==> src/rtl/pipe_hazard_ctrl.sv <==
// Five-stage pipeline hazard/stall controller (RUN, DSTALL, ISTALL, HALT); outputs combinational, zero latency.
// A data miss freezes every stage. Optional perf counters are enabled with `define PIPE_HAZARD_CTRL_PERF_EN.
module pipe_hazard_ctrl (
   input  logic       clk,
   input  logic       rst,
   input  logic [3:0] id_rs,
   input  logic [3:0] id_rt,
   input  logic       id_uses_rs,
   input  logic       id_uses_rt,
   input  logic       ex_memread,
   input  logic [3:0] ex_rd,
   input  logic       br_taken,
   input  logic       id_halt,
   input  logic       imiss_stall,
   input  logic       dmiss_stall,
   output logic       pc_wen,
   output logic       fd_wen,
   output logic       dx_wen,
   output logic       xm_wen,
   output logic       mw_wen,
   output logic       fd_flush,
   output logic       dx_flush,
   output logic       halted,
   output logic [1:0] state
`ifdef PIPE_HAZARD_CTRL_PERF_EN
   ,
   output logic [15:0] stall_cycles,
   output logic [15:0] flush_cycles
`endif
);

   localparam logic [1:0] ST_RUN    = 2'd0;
   localparam logic [1:0] ST_DSTALL = 2'd1;
   localparam logic [1:0] ST_ISTALL = 2'd2;
   localparam logic [1:0] ST_HALT   = 2'd3;

   logic [1:0] r_state;
   logic       r_pre_istall;
   logic [2:0] r_drain;

   logic       w_load_use;
   logic [1:0] w_eff;
   logic [1:0] w_next;
   logic       w_pre_next;
   logic       w_drain_inc;
   logic       w_pc, w_fd, w_dx, w_xm, w_mw;
   logic       w_fd_flush, w_dx_flush;

   assign w_load_use = ex_memread & (ex_rd != 4'd0) &
                       ((id_uses_rs & (id_rs == ex_rd)) | (id_uses_rt & (id_rt == ex_rd)));

   // Once the data miss clears, DSTALL behaves as the state it interrupted for that cycle.
   assign w_eff = (r_state == ST_DSTALL) ? (r_pre_istall ? ST_ISTALL : ST_RUN) : r_state;

   always_comb begin
      w_pc        = 1'b1;
      w_fd        = 1'b1;
      w_dx        = 1'b1;
      w_xm        = 1'b1;
      w_mw        = 1'b1;
      w_fd_flush  = 1'b0;
      w_dx_flush  = 1'b0;
      w_next      = w_eff;
      w_pre_next  = r_pre_istall;
      w_drain_inc = 1'b0;
      if (dmiss_stall) begin
         w_pc = 1'b0;
         w_fd = 1'b0;
         w_dx = 1'b0;
         w_xm = 1'b0;
         w_mw = 1'b0;
         if (w_eff != ST_HALT) begin
            w_next     = ST_DSTALL;
            w_pre_next = (w_eff == ST_ISTALL);
         end
      end else begin
         case (w_eff)
            ST_HALT: begin
               w_pc        = 1'b0;
               w_fd_flush  = 1'b1;
               w_drain_inc = 1'b1;
            end
            ST_RUN, ST_ISTALL: begin
               if (w_load_use) begin
                  w_pc       = 1'b0;
                  w_fd       = 1'b0;
                  w_dx_flush = 1'b1;
               end else if (br_taken) begin
                  w_fd_flush = 1'b1;
                  w_next     = ST_RUN;
               end else if (w_eff == ST_ISTALL) begin
                  w_pc       = 1'b0;
                  w_fd_flush = 1'b1;
                  w_next     = imiss_stall ? ST_ISTALL : ST_RUN;
               end else if (imiss_stall) begin
                  w_next = ST_ISTALL;
               end else if (id_halt) begin
                  w_next = ST_HALT;
               end
            end
            default: w_next = ST_RUN;
         endcase
      end
   end

   always_ff @(posedge clk or negedge rst) begin
      if (!rst) begin
         r_state      <= ST_RUN;
         r_pre_istall <= 1'b0;
         r_drain      <= 3'd0;
      end else begin
         r_state      <= w_next;
         r_pre_istall <= w_pre_next;
         if (w_drain_inc && (r_drain != 3'd4))
            r_drain <= r_drain + 3'd1;
      end
   end

   assign pc_wen   = rst & w_pc;
   assign fd_wen   = rst & w_fd;
   assign dx_wen   = rst & w_dx;
   assign xm_wen   = rst & w_xm;
   assign mw_wen   = rst & w_mw;
   assign fd_flush = rst & w_fd_flush;
   assign dx_flush = rst & w_dx_flush;
   assign halted   = rst & (r_state == ST_HALT) & (r_drain == 3'd4);
   assign state    = r_state;

`ifdef PIPE_HAZARD_CTRL_PERF_EN
   logic [15:0] r_stall_cycles;
   logic [15:0] r_flush_cycles;

   always_ff @(posedge clk or negedge rst) begin
      if (!rst) begin
         r_stall_cycles <= 16'd0;
         r_flush_cycles <= 16'd0;
      end else if (r_state != ST_HALT) begin
         if (!w_pc && (r_stall_cycles != 16'hFFFF))
            r_stall_cycles <= r_stall_cycles + 16'd1;
         if ((w_fd_flush || w_dx_flush) && (r_flush_cycles != 16'hFFFF))
            r_flush_cycles <= r_flush_cycles + 16'd1;
      end
   end

   assign stall_cycles = r_stall_cycles;
   assign flush_cycles = r_flush_cycles;
`endif

endmodule

==> config.mk <==
export PLATFORM = asap7
export DESIGN_NAME = pipe_hazard_ctrl
export DESIGN_NICKNAME = d
export VERILOG_FILES = /design/src/rtl/pipe_hazard_ctrl.sv
export SDC_FILE = /design/constraint.sdc
export NUM_CORES = 1
export LEC_CHECK = 0
export ABC_CLOCK_PERIOD_IN_PS = 391
export BUFFER_PORTS_ARGS = -buffer_cell BUFx2_ASAP7_75t_R
export CORE_MARGIN = 1
export CORE_UTILIZATION = 31
export CORNER = WC
export CTS_CLUSTER_SIZE = 25
export DETAILED_ROUTE_END_ITERATION = 12
export GPL_TIMING_DRIVEN = 0
export SYNTH_ARGS = -nofsm -noshare
export SYNTH_HDL_FRONTEND = slang
export SYNTH_SLANG_ARGS = --single-unit
==> constraint.sdc <==
# times in ps, capacitances in fF
create_clock -name clk -period 391 [get_ports clk]
set_input_delay 58.65 -clock clk [delete_from_list [all_inputs] [get_ports clk]]
set_output_delay 58.65 -clock clk [all_outputs]
set_load 1 [all_outputs]
==> flow_summary.ini, run 1 <==
[cts]
cts_tree = built
cts_sinks = 6
hold_buffers = 0
numCtsBuffers = 3
clock_latency_ps = 53
htreeDepth = 1
cts_buffer_depth = 2
clk_pin_slew_ps = 21
cts-root-buf = BUFx2

[worst_setup_path]
cp_max_fo = 4
r2r_slack_ps = 37
critPathKind = primary input to output port
critPathBufInv = 3
path_cells = BUFx2 > XNOR2x1 > OA211x2 > AND4x2 > NOR2x2 > BUFx3 > OA21x2 > BUFx3
cp-end-kind = output port
r2r_cells = 6
slowest_stage = AND4x2
cp-endpoint = fd_wen
max_stage_delay_ps = 61
cp_data_required_time_ps = 332
crit_start = id_rs[3]
r2r_end = state[1]
rr_startpoint = state[0]
crit_cells = 8
worstPathArrival_ps = 325
crit_top_cell = BUFx3
cp-start-kind = primary input
critPathTopFamily = simple AND/OR/NAND/NOR gates

[grt]
grt_pass1_vias = 755
grt_max_degree = 9
gr-total-overflow = 0
grt.m4_usage_pct = 2.00
gr-max-usage-layer = M2
grt_use_m2_pct = 10.5
m3_usage_pct = 7.92
grt_pass1_wl_um = 311
track_usage_pct = 4.83

[die]
row_count = 18
core_area_um2 = 24.7
die_w_um = 7.12
io_pins = 31
start_util_pct = 33.0
die_h_um = 7.12
die_area_um2 = 50.7

[sta]
grt_setup_unrepaired = no
relSlewSlack_pct = 75.0
drv_slew = 0
finalCritPeriodShare_pct = 98.2
worstMarginPinSlew_ps = 80.1
hold_viol = 0
period_minus_slack_ps = 384
skew_ps = 4.05
setup_viol = 0
max_freq_mhz = 2600

[placed_design]
dpl_cell_area_um2 = 11.6
dp.cells = 135
portBuffers = 30
place.gp.congestion = 0.478
dp_hpwl_um = 150

[power]
power_density_nw_per_um2 = 5300
p_seq_share_pct = 38.0
pwr-share-comb_pct = 45.8
swShare_pct = 33.1
p_int_mw = 0.0452
peakVddDrop_uv = 2740
p_switching_mw = 0.0224
p_total_mw = 0.0677
p_leak_nw = 143
clkPwrFrac_pct = 16.3

[status]
run_status = complete, no violations

[layout]
multiInputGateArea_um2 = 4.93
area_delta_synth_final_pct = 56.8
layout.area.seq_um2 = 2.27
antennaDiodeCount = 0
layout-drive-gt1-share_pct = 63.3
design_area_um2 = 12.8
stdcell_count = 145
final_nets = 132
nFillCells = 151

[logic_synthesis]
synth_seq_cells = 6
async_flop_share_pct = 100
synth_cell_types = 27
yosysWarnings = 1
synth_cells = 64
avgSynthCellArea_um2 = 0.127
synth-seq-area-share_pct = 28.0
netlist_area_um2 = 8.14
synth_ff_type = DFFASRHQNx1

[drt]
drc = 0
routed_wl_um = 186
routedWlPerCell_um = 1.28
drt-initial-drc-count = 4
vias = 719
via_per_inst = 4.96
drtPass1Iterations = 2
ant_nets = 0

[min_path]
min-delay-path-class = primary input to async pin

[job]
maxCapViolCount = 0
final cells by class:
type | count | share of cell area [%]
multi-input cells | 40 | 38.6
repair buffers | 39 | 25.7
flip-flops and latches | 6 | 17.8
well taps | 36 | 8.23
inverters | 13 | 4.69
tie cells | 6 | 2.06
clock buffers | 3 | 1.71
plain buffers | 2 | 1.14
what timing repair did:
item,4_1_cts,5_1_grt
pin swaps,9,9
setup endpoints to repair,2,4
resized for setup,8,15
endpoints found under the hold margin,0,0
setup buffers,8,2
synth_stat cells, types with 2 or more instances:
cell	number	area, um^2
OA21x2	4	0.408
NOR2x1	4	0.350
OA211x2	3	0.350
DFFASRHQNx1	6	2.27
AND3x1	3	0.262
OR2x2	3	0.262
INVx1	13	0.569
XNOR2x1	4	0.700
AND2x2	2	0.175
OA222x2	2	0.350
AND4x2	2	0.233
XNOR2x2	2	0.321
BUFx2	2	0.146
metrics by stage:
stage / hold WS (ps) / worst slack (ps) / TNS, ps / util (%)
floorplan: 30.4 / 36.5 / 0 / -
global placement: 59.6 / -38.9 / -67.4 / 47.0
detailed placement: 60.4 / -38.9 / -67.4 / 47.0
CTS: 2.51 / -7.38 / -14.3 / 50.4
global route: 0.913 / 0.371 / 0 / 51.7
finish: 2.02 / 7.10 / 0 / 51.7
power groups by stage:
stage	Combinational (mW)	Clock (mW)	Sequential (mW)
after floorplan	0.0198	0	0.0256
after global placement	0.0268	0	0.0260
after detailed placement	0.0270	0	0.0263
after CTS	0.0295	0.0111	0.0255
after global routing	0.0328	0.0115	0.0260
final	0.0310	0.0110	0.0257
metal layers:
| metal | up-vias | wire, um |
|---|---|---|
| M1 | 294 | - |
| M2 | 363 | 74 |
| M3 | 42 | 77 |
| M4 | 20 | 11 |
| M5 | 0 | 22 |
| M6 | 0 | 0 |
| M7 | - | 0 |
cell families after synthesis:
kind of cell	count (synthesis)	synth area share (%)
and+or+nand+nor	18	21.5
buffers and inverters	17	11.6
AOI/OAI and AO/OA	15	23.8
xor gates and xnor gates	7	14.5
DFF	6	28.0
other	1	0.538
state kept, by name (all words and copies together) (netlist names):
register / cells
r_drain: 3
state: 2
r_pre_istall: 1
cells in the final DEF, fill, tap and decap left out, drive strengths merged:
| master | count |
|---|---|
| BUF | 44 |
| OA222 | 2 |
| OA21 | 4 |
| AO21 | 1 |
| AOI22 | 1 |
| AOI211 | 1 |
| OR3 | 1 |
| AND4 | 2 |
| TIEHI | 6 |
| XNOR2 | 6 |
| OR4 | 1 |
| OAI21 | 1 |
| AND3 | 3 |
| OA211 | 3 |
| OR2 | 3 |
| DFFASRHQN | 6 |
| NOR2 | 5 |
| XOR2 | 1 |
| INV | 13 |
| AO221 | 2 |
| AND5 | 1 |
| AND2 | 2 |
worst min path at each step:
stage                            end  from  cells past startpoint  slack, ps
after floorplan           r_drain[0]   rst                      0         30
after global placement    r_drain[0]   rst                      1         60
after detailed placement  r_drain[0]   rst                      1         60
after CTS                 r_drain[0]   rst                      1          3
after global routing      r_drain[0]   rst                      1        0.9
final                     r_drain[0]   rst                      1          2
Power figures use the tool's default switching activity.
==> run 2: changes to the inputs <==
--- a/config.mk
+++ b/config.mk
@@ -10,6 +10,7 @@
 export CORE_MARGIN = 1
 export CORE_UTILIZATION = 31
 export CORNER = WC
+export CTS_BUF_LIST = BUFx4_ASAP7_75t_R
 export CTS_CLUSTER_SIZE = 25
 export DETAILED_ROUTE_END_ITERATION = 12
 export GPL_TIMING_DRIVEN = 0
==> run 2 against run 1 <==
- the run now ends with negative setup slack unresolved
- count of clock-buffer cells in the layout is the same
- wire length increased by 4.3%
- cell area grew 1.1%
- hold slack improved by 12 ps
- clock power up 43%
- non-clock buffer count is 2 higher
==> flow_summary.ini, run 2 (same netlist as run 1, synthesis figures left out) <==
[cts]
clk_pin_slew_ps = 18
clock_latency_ps = 64
cts_sinks = 6
cts_buffer_depth = 2
htreeDepth = 1
numCtsBuffers = 3
cts_tree = built
cts-root-buf = BUFx4

[sta]
drv_slew = 0
worstMarginPinSlew_ps = 69.5
relSlewSlack_pct = 78.3
finalCritPeriodShare_pct = 101
worst_slack_ps = -5.08
setup_viol = 2
period_minus_slack_ps = 396
hold_viol = 0
grt_setup_unrepaired = yes
skew_ps = 2.39
max_freq_mhz = 2520

[placed_design]
portBuffers = 30
dpl_cell_area_um2 = 11.6
place_ws_ps = -38.9
place.gp.congestion = 0.478
dp_hpwl_um = 150

[drt]
drtPass1Iterations = 1
routed_wl_um = 194
drt-initial-drc-count = 0
via_per_inst = 5.28
vias = 776
ant_nets = 0
drc = 0
routedWlPerCell_um = 1.32

[die]
io_pins = 31
die_w_um = 7.12
row_count = 18
start_util_pct = 33.0
die_area_um2 = 50.7
core_area_um2 = 24.7
die_h_um = 7.12

[layout]
final_common_cell = BUFx2
final_util_pct = 52.3
mostFrequentLayoutCells = BUFx2 (31), INVx1 (11), BUFx3 (9), DFFASRHQNx1 (6), TIEHIx1 (6)
layout.area.seq_um2 = 2.27
multiInputGateArea_um2 = 4.93
largest-register = r_drain
largest_reg_flops = 3
area_delta_synth_final_pct = 58.6
final_nets = 134
antennaDiodeCount = 0
design_area_um2 = 12.9
layout-drive-gt1-share_pct = 64.0
nFillCells = 160

[min_path]
min-delay-path-class = primary input to async pin

[grt]
track_usage_pct = 4.86
grt_max_degree = 9
grt_pass1_wl_um = 312
gr-total-overflow = 0
grt_pass1_vias = 755

[worst_setup_path]
r2r_slack_ps = 18
cp-start-kind = flip-flop
crit_top_cell = BUFx2
cp_data_required_time_ps = 332
rr_startpoint = state[1]
path_cells = BUFx2 > NOR2x2 > AND5x1 > BUFx2
slowest_stage = DFFASRHQNx1
cp_max_fo = 5
max_stage_delay_ps = 108
critPathTopFamily = flip-flops
critPathBufInv = 2
r2r_cells = 6
critPathKind = flip-flop to output port
cp-end-kind = output port
r2r_end = r_drain[2]
worstPathArrival_ps = 337

[power]
p_leak_nw = 144
power_density_nw_per_um2 = 5630
peakVddDrop_uv = 3070

[status]
run_status = complete, but fails checks
violations = negative setup slack

[job]
maxCapViolCount = 0
[run 2: changes by cell type in the layout (fill, tap and decap cells not counted)]
cell    previous run  this run
BUFx4              0         3
BUFx3              7         9
BUFx2             32        31
BUFx6f             4         3
BUFx4f             1         0
[run 2: metrics by stage]
stage / setup TNS, ps / cells / hold slack [ps] / power, mW
after floorplan: 0 / 69 / 30.4 / 0.0453
after global routing: -19.7 / 147 / 13.9 / 0.0752
final: -8.98 / 147 / 13.9 / 0.0726
after CTS: -7.48 / 146 / 14.5 / 0.0715
after detailed placement: -67.4 / 135 / 60.4 / 0.0533
after global placement: -67.4 / 135 / 59.6 / 0.0529
[run 2: layout make-up]
type / count / share of cell area (%)
Clock buffer: 3 / 2.37
Multi-Input combinational cell: 40 / 38.2
Buffer: 2 / 1.13
Timing Repair Buffer: 41 / 25.9
Sequential cell: 6 / 17.6
Inverter: 13 / 4.63
Tie cell: 6 / 2.03
Tap cell: 36 / 8.14
[run 2: routing by layer]
layer	global-route usage, %	wire, um	part of all wire [%]
M5	3.92	25	13
M7	0	0	0
M6	0	0	0
M4	2.09	14	7.2
M3	7.99	81	42
M2	10.3	74	38
[run 2: where the power goes]
part / switching [mW] / internal, mW
clock: 0.00500 / 0.0107
sequential: 0.00480 / 0.0207
combinational: 0.0129 / 0.0185
[run 2: worst max path at each step]
stage / from / endpoint / slack (ps) / depth (start not counted)
finish: state[1] / halted / -5 / 4
global placement: ex_rd[2] / pc_wen / -39 / 8
CTS: state[1] / pc_wen / -4 / 4
floorplan: id_rs[2] / pc_wen / 37 / 6
global route: state[1] / pc_wen / -10 / 4
detailed placement: ex_rd[2] / pc_wen / -39 / 8
[run 2: timing repair]
item | in CTS | in global routing
pin swaps | 8 | 8
gates resized for setup | 10 | 10
hold endpoints to repair | 6 | 0
hold buffers | 1 | 0
endpoints found under the setup margin | 3 | 4
setup buffers | 9 | 1
==> run 3: changes to the inputs <==
--- a/config.mk
+++ b/config.mk
@@ -5,6 +5,7 @@
 export SDC_FILE = /design/constraint.sdc
 export NUM_CORES = 1
 export LEC_CHECK = 0
+export ABC_AREA = 1
 export ABC_CLOCK_PERIOD_IN_PS = 391
 export BUFFER_PORTS_ARGS = -buffer_cell BUFx2_ASAP7_75t_R
 export CORE_MARGIN = 1
@@ -14,6 +15,7 @@
 export CTS_CLUSTER_SIZE = 25
 export DETAILED_ROUTE_END_ITERATION = 12
 export GPL_TIMING_DRIVEN = 0
+export SLEW_MARGIN = 20
 export SYNTH_ARGS = -nofsm -noshare
 export SYNTH_HDL_FRONTEND = slang
 export SYNTH_SLANG_ARGS = --single-unit
==> run 3 against run 2 <==
- the run now ends clean
- critical path type unchanged
- cell count increased by 10%
- combinational power rose by 42%
- largest power group unchanged
- sequential share of layout area down 1.5 points
==> flow_summary.ini, run 3 <==
[placed_design]
place.gp.congestion = 0.457
dp_hpwl_um = 163
place_ws_ps = -1.46
dpl_cell_area_um2 = 13.1
dp.cells = 151
portBuffers = 29

[drt]
via_per_inst = 4.69
routed_wl_um = 186
drtPass1Iterations = 2
m2_length_um = 66
drc = 0
wl_m3_um = 86
vias = 760
ant_nets = 0
drt-initial-drc-count = 24
routedWlPerCell_um = 1.15
dr_wl_m4_um = 18

[layout]
design_area_um2 = 14.1
nFillCells = 175
layout-drive-gt1-share_pct = 52.5
area_delta_synth_final_pct = 46.7
final_common_cell = BUFx2
largest_reg_flops = 3
antennaDiodeCount = 0
largest-register = r_drain
mostFrequentLayoutCells = BUFx2 (38), INVx1 (9), NOR2x1 (8), XOR2x2 (7)
stdcell_count = 162
final_nets = 145

[worst_setup_path]
critPathBufInv = 1
critPathKind = flip-flop to output port
crit_start = state[0]
cp-start-kind = flip-flop
worstPathArrival_ps = 327
cp_max_fo = 4
rr_startpoint = state[0]
cp-end-kind = output port
cp_data_required_time_ps = 332
path_cells = OA21x2 > OR3x1 > AND4x2 > BUFx3
slowest_stage = DFFASRHQNx1
critPathTopFamily = flip-flops
max_stage_delay_ps = 109

[cts]
cts_tree = built
numCtsBuffers = 3
clk_pin_slew_ps = 16
cts-root-buf = BUFx4
htreeDepth = 1
cts_buffer_depth = 2
cts_sinks = 6
clock_latency_ps = 63

[die]
die_h_um = 7.57
die_w_um = 7.57
die_area_um2 = 57.3
core_area_um2 = 29.7
row_count = 20
start_util_pct = 32.4
io_pins = 31

[job]
maxCapViolCount = 0

[logic_synthesis]
synth_seq_cells = 6
yosysTopAreaCellShare_pct = 23.6
synth-seq-area-share_pct = 23.6
netlist_area_um2 = 9.62
ys_top_cells_by_count = INVx1 (10), NOR2x1 (9), XOR2x2 (7), DFFASRHQNx1 (6), NAND2x1 (6)
post-synth-top-count-cell = INVx1
synth_cells = 77
yosysWarnings = 1
async_flop_share_pct = 100
synth_cell_types = 22
yosys-top-cells-area = DFFASRHQNx1 (24%), XOR2x2 (12%), NOR2x1 (8.2%), NAND2x1 (5.5%), XNOR2x1 (5.5%)
avgSynthCellArea_um2 = 0.125
synth_ff_type = DFFASRHQNx1
yosys.area.top_type = DFFASRHQNx1

[status]
run_status = complete, no violations

[power]
p_int_mw = 0.0583
peakVddDrop_uv = 4420
swShare_pct = 33.4
p_total_mw = 0.0878
pwr-share-comb_pct = 50.9
p_seq_share_pct = 31.9
clkPwrFrac_pct = 17.2
p_leak_nw = 143
p_switching_mw = 0.0293
power_density_nw_per_um2 = 6220

[grt]
track_usage_pct = 4.32
grt_pass1_wl_um = 322
gr-total-overflow = 0
grt_max_degree = 9
grt_pass1_vias = 801

[sta]
relSlewSlack_pct = 78.3
grt_setup_unrepaired = yes
worst_slack_ps = 5.04
setup_viol = 0
holdWs_ps = 15.5
period_minus_slack_ps = 386
worstMarginPinSlew_ps = 69.3
finalCritPeriodShare_pct = 98.7
drv_slew = 0
hold_viol = 0
skew_ps = 1.19
max_freq_mhz = 2590

[min_path]
min-delay-path-class = primary input to async pin
run 3: cell count changes after synthesis, moves of 2 or more:
cell,previous run,this run
NAND2x1,0,6
NOR2x1,4,9
XOR2x2,1,7
OA222x2,2,0
OA211x2,3,0
NOR3x1,0,2
AND2x4,0,2
AO21x1,1,3
OR3x1,1,4
INVx1,13,10
OAI21x1,1,4
AOI21x1,0,2
OR2x2,3,0
run 3: what timing repair did:
action	4_1_cts	5_1_grt
endpoints found under the hold margin	6	0
resized for setup	3	1
endpoints found under the setup margin	3	2
pin swaps	4	7
setup buffers	3	4
hold buffers	1	0
cloned	0	0
run 3: final cells by class:
type	instances	area [um^2]	area share [%]
tap	40	1.17	8.26
timing repair buffer	37	2.73	19.3
multi-input combinational	57	6.71	47.5
tie	6	0.262	1.86
inverter	10	0.452	3.20
clock buffer	3	0.306	2.17
buffer	3	0.219	1.55
sequential	6	2.27	16.1
run 3: per-stage QoR:
step / TNS [ps] / util [%]
floorplan: 0 / -
global route: -2.89 / 47.5
CTS: 0 / 46.4
finish: 0 / 47.5
detailed placement: -1.46 / 44.1
global placement: 0 / 44.1
run 3: worst paths after layout:
kind / to / cells past startpoint / slack, ps
max reg2reg: state[1] / 8 / 55
min: r_pre_istall / 2 / 16
max in group asynchronous: r_drain[1] / 2 / 361
min reg2reg: r_pre_istall / 2 / 102
max: pc_wen / 4 / 5
min in group clk: state[1] / 2 / 23
run 3: cell families (layout without fill, tap and decap cells):
kind of cell / count (synthesis) / count (layout) / synth area share (%)
AND/OR/NAND/NOR: 31 / 31 / 32.7
AO/OA/AOI/OAI: 13 / 13 / 14.2
XOR/XNOR: 13 / 13 / 22.1
buffers and inverters: 13 / 53 / 6.82
flip-flops: 6 / 6 / 23.6
other: 1 / 6 / 0.455
run 3: power groups by stage:
stage | Sequential [mW] | Combinational [mW] | Clock, mW
4_1_cts | 0.0280 | 0.0437 | 0.0154
6_report | 0.0280 | 0.0446 | 0.0151
5_1_grt | 0.0287 | 0.0467 | 0.0161
3_5_place_dp | 0.0279 | 0.0407 | 0
2_1_floorplan | 0.0272 | 0.0319 | 0
3_3_place_gp | 0.0278 | 0.0402 | 0
run 3: layer usage:
metal  track usage [%]  part of all wire (%)  vias up
M7                   0                     0        -
M6                   0                     0        0
M5                2.77                   8.1        0
M4                1.85                   9.7       16
M3                7.65                    46       35
M2                9.19                    35      386
M1                   -                     -      323
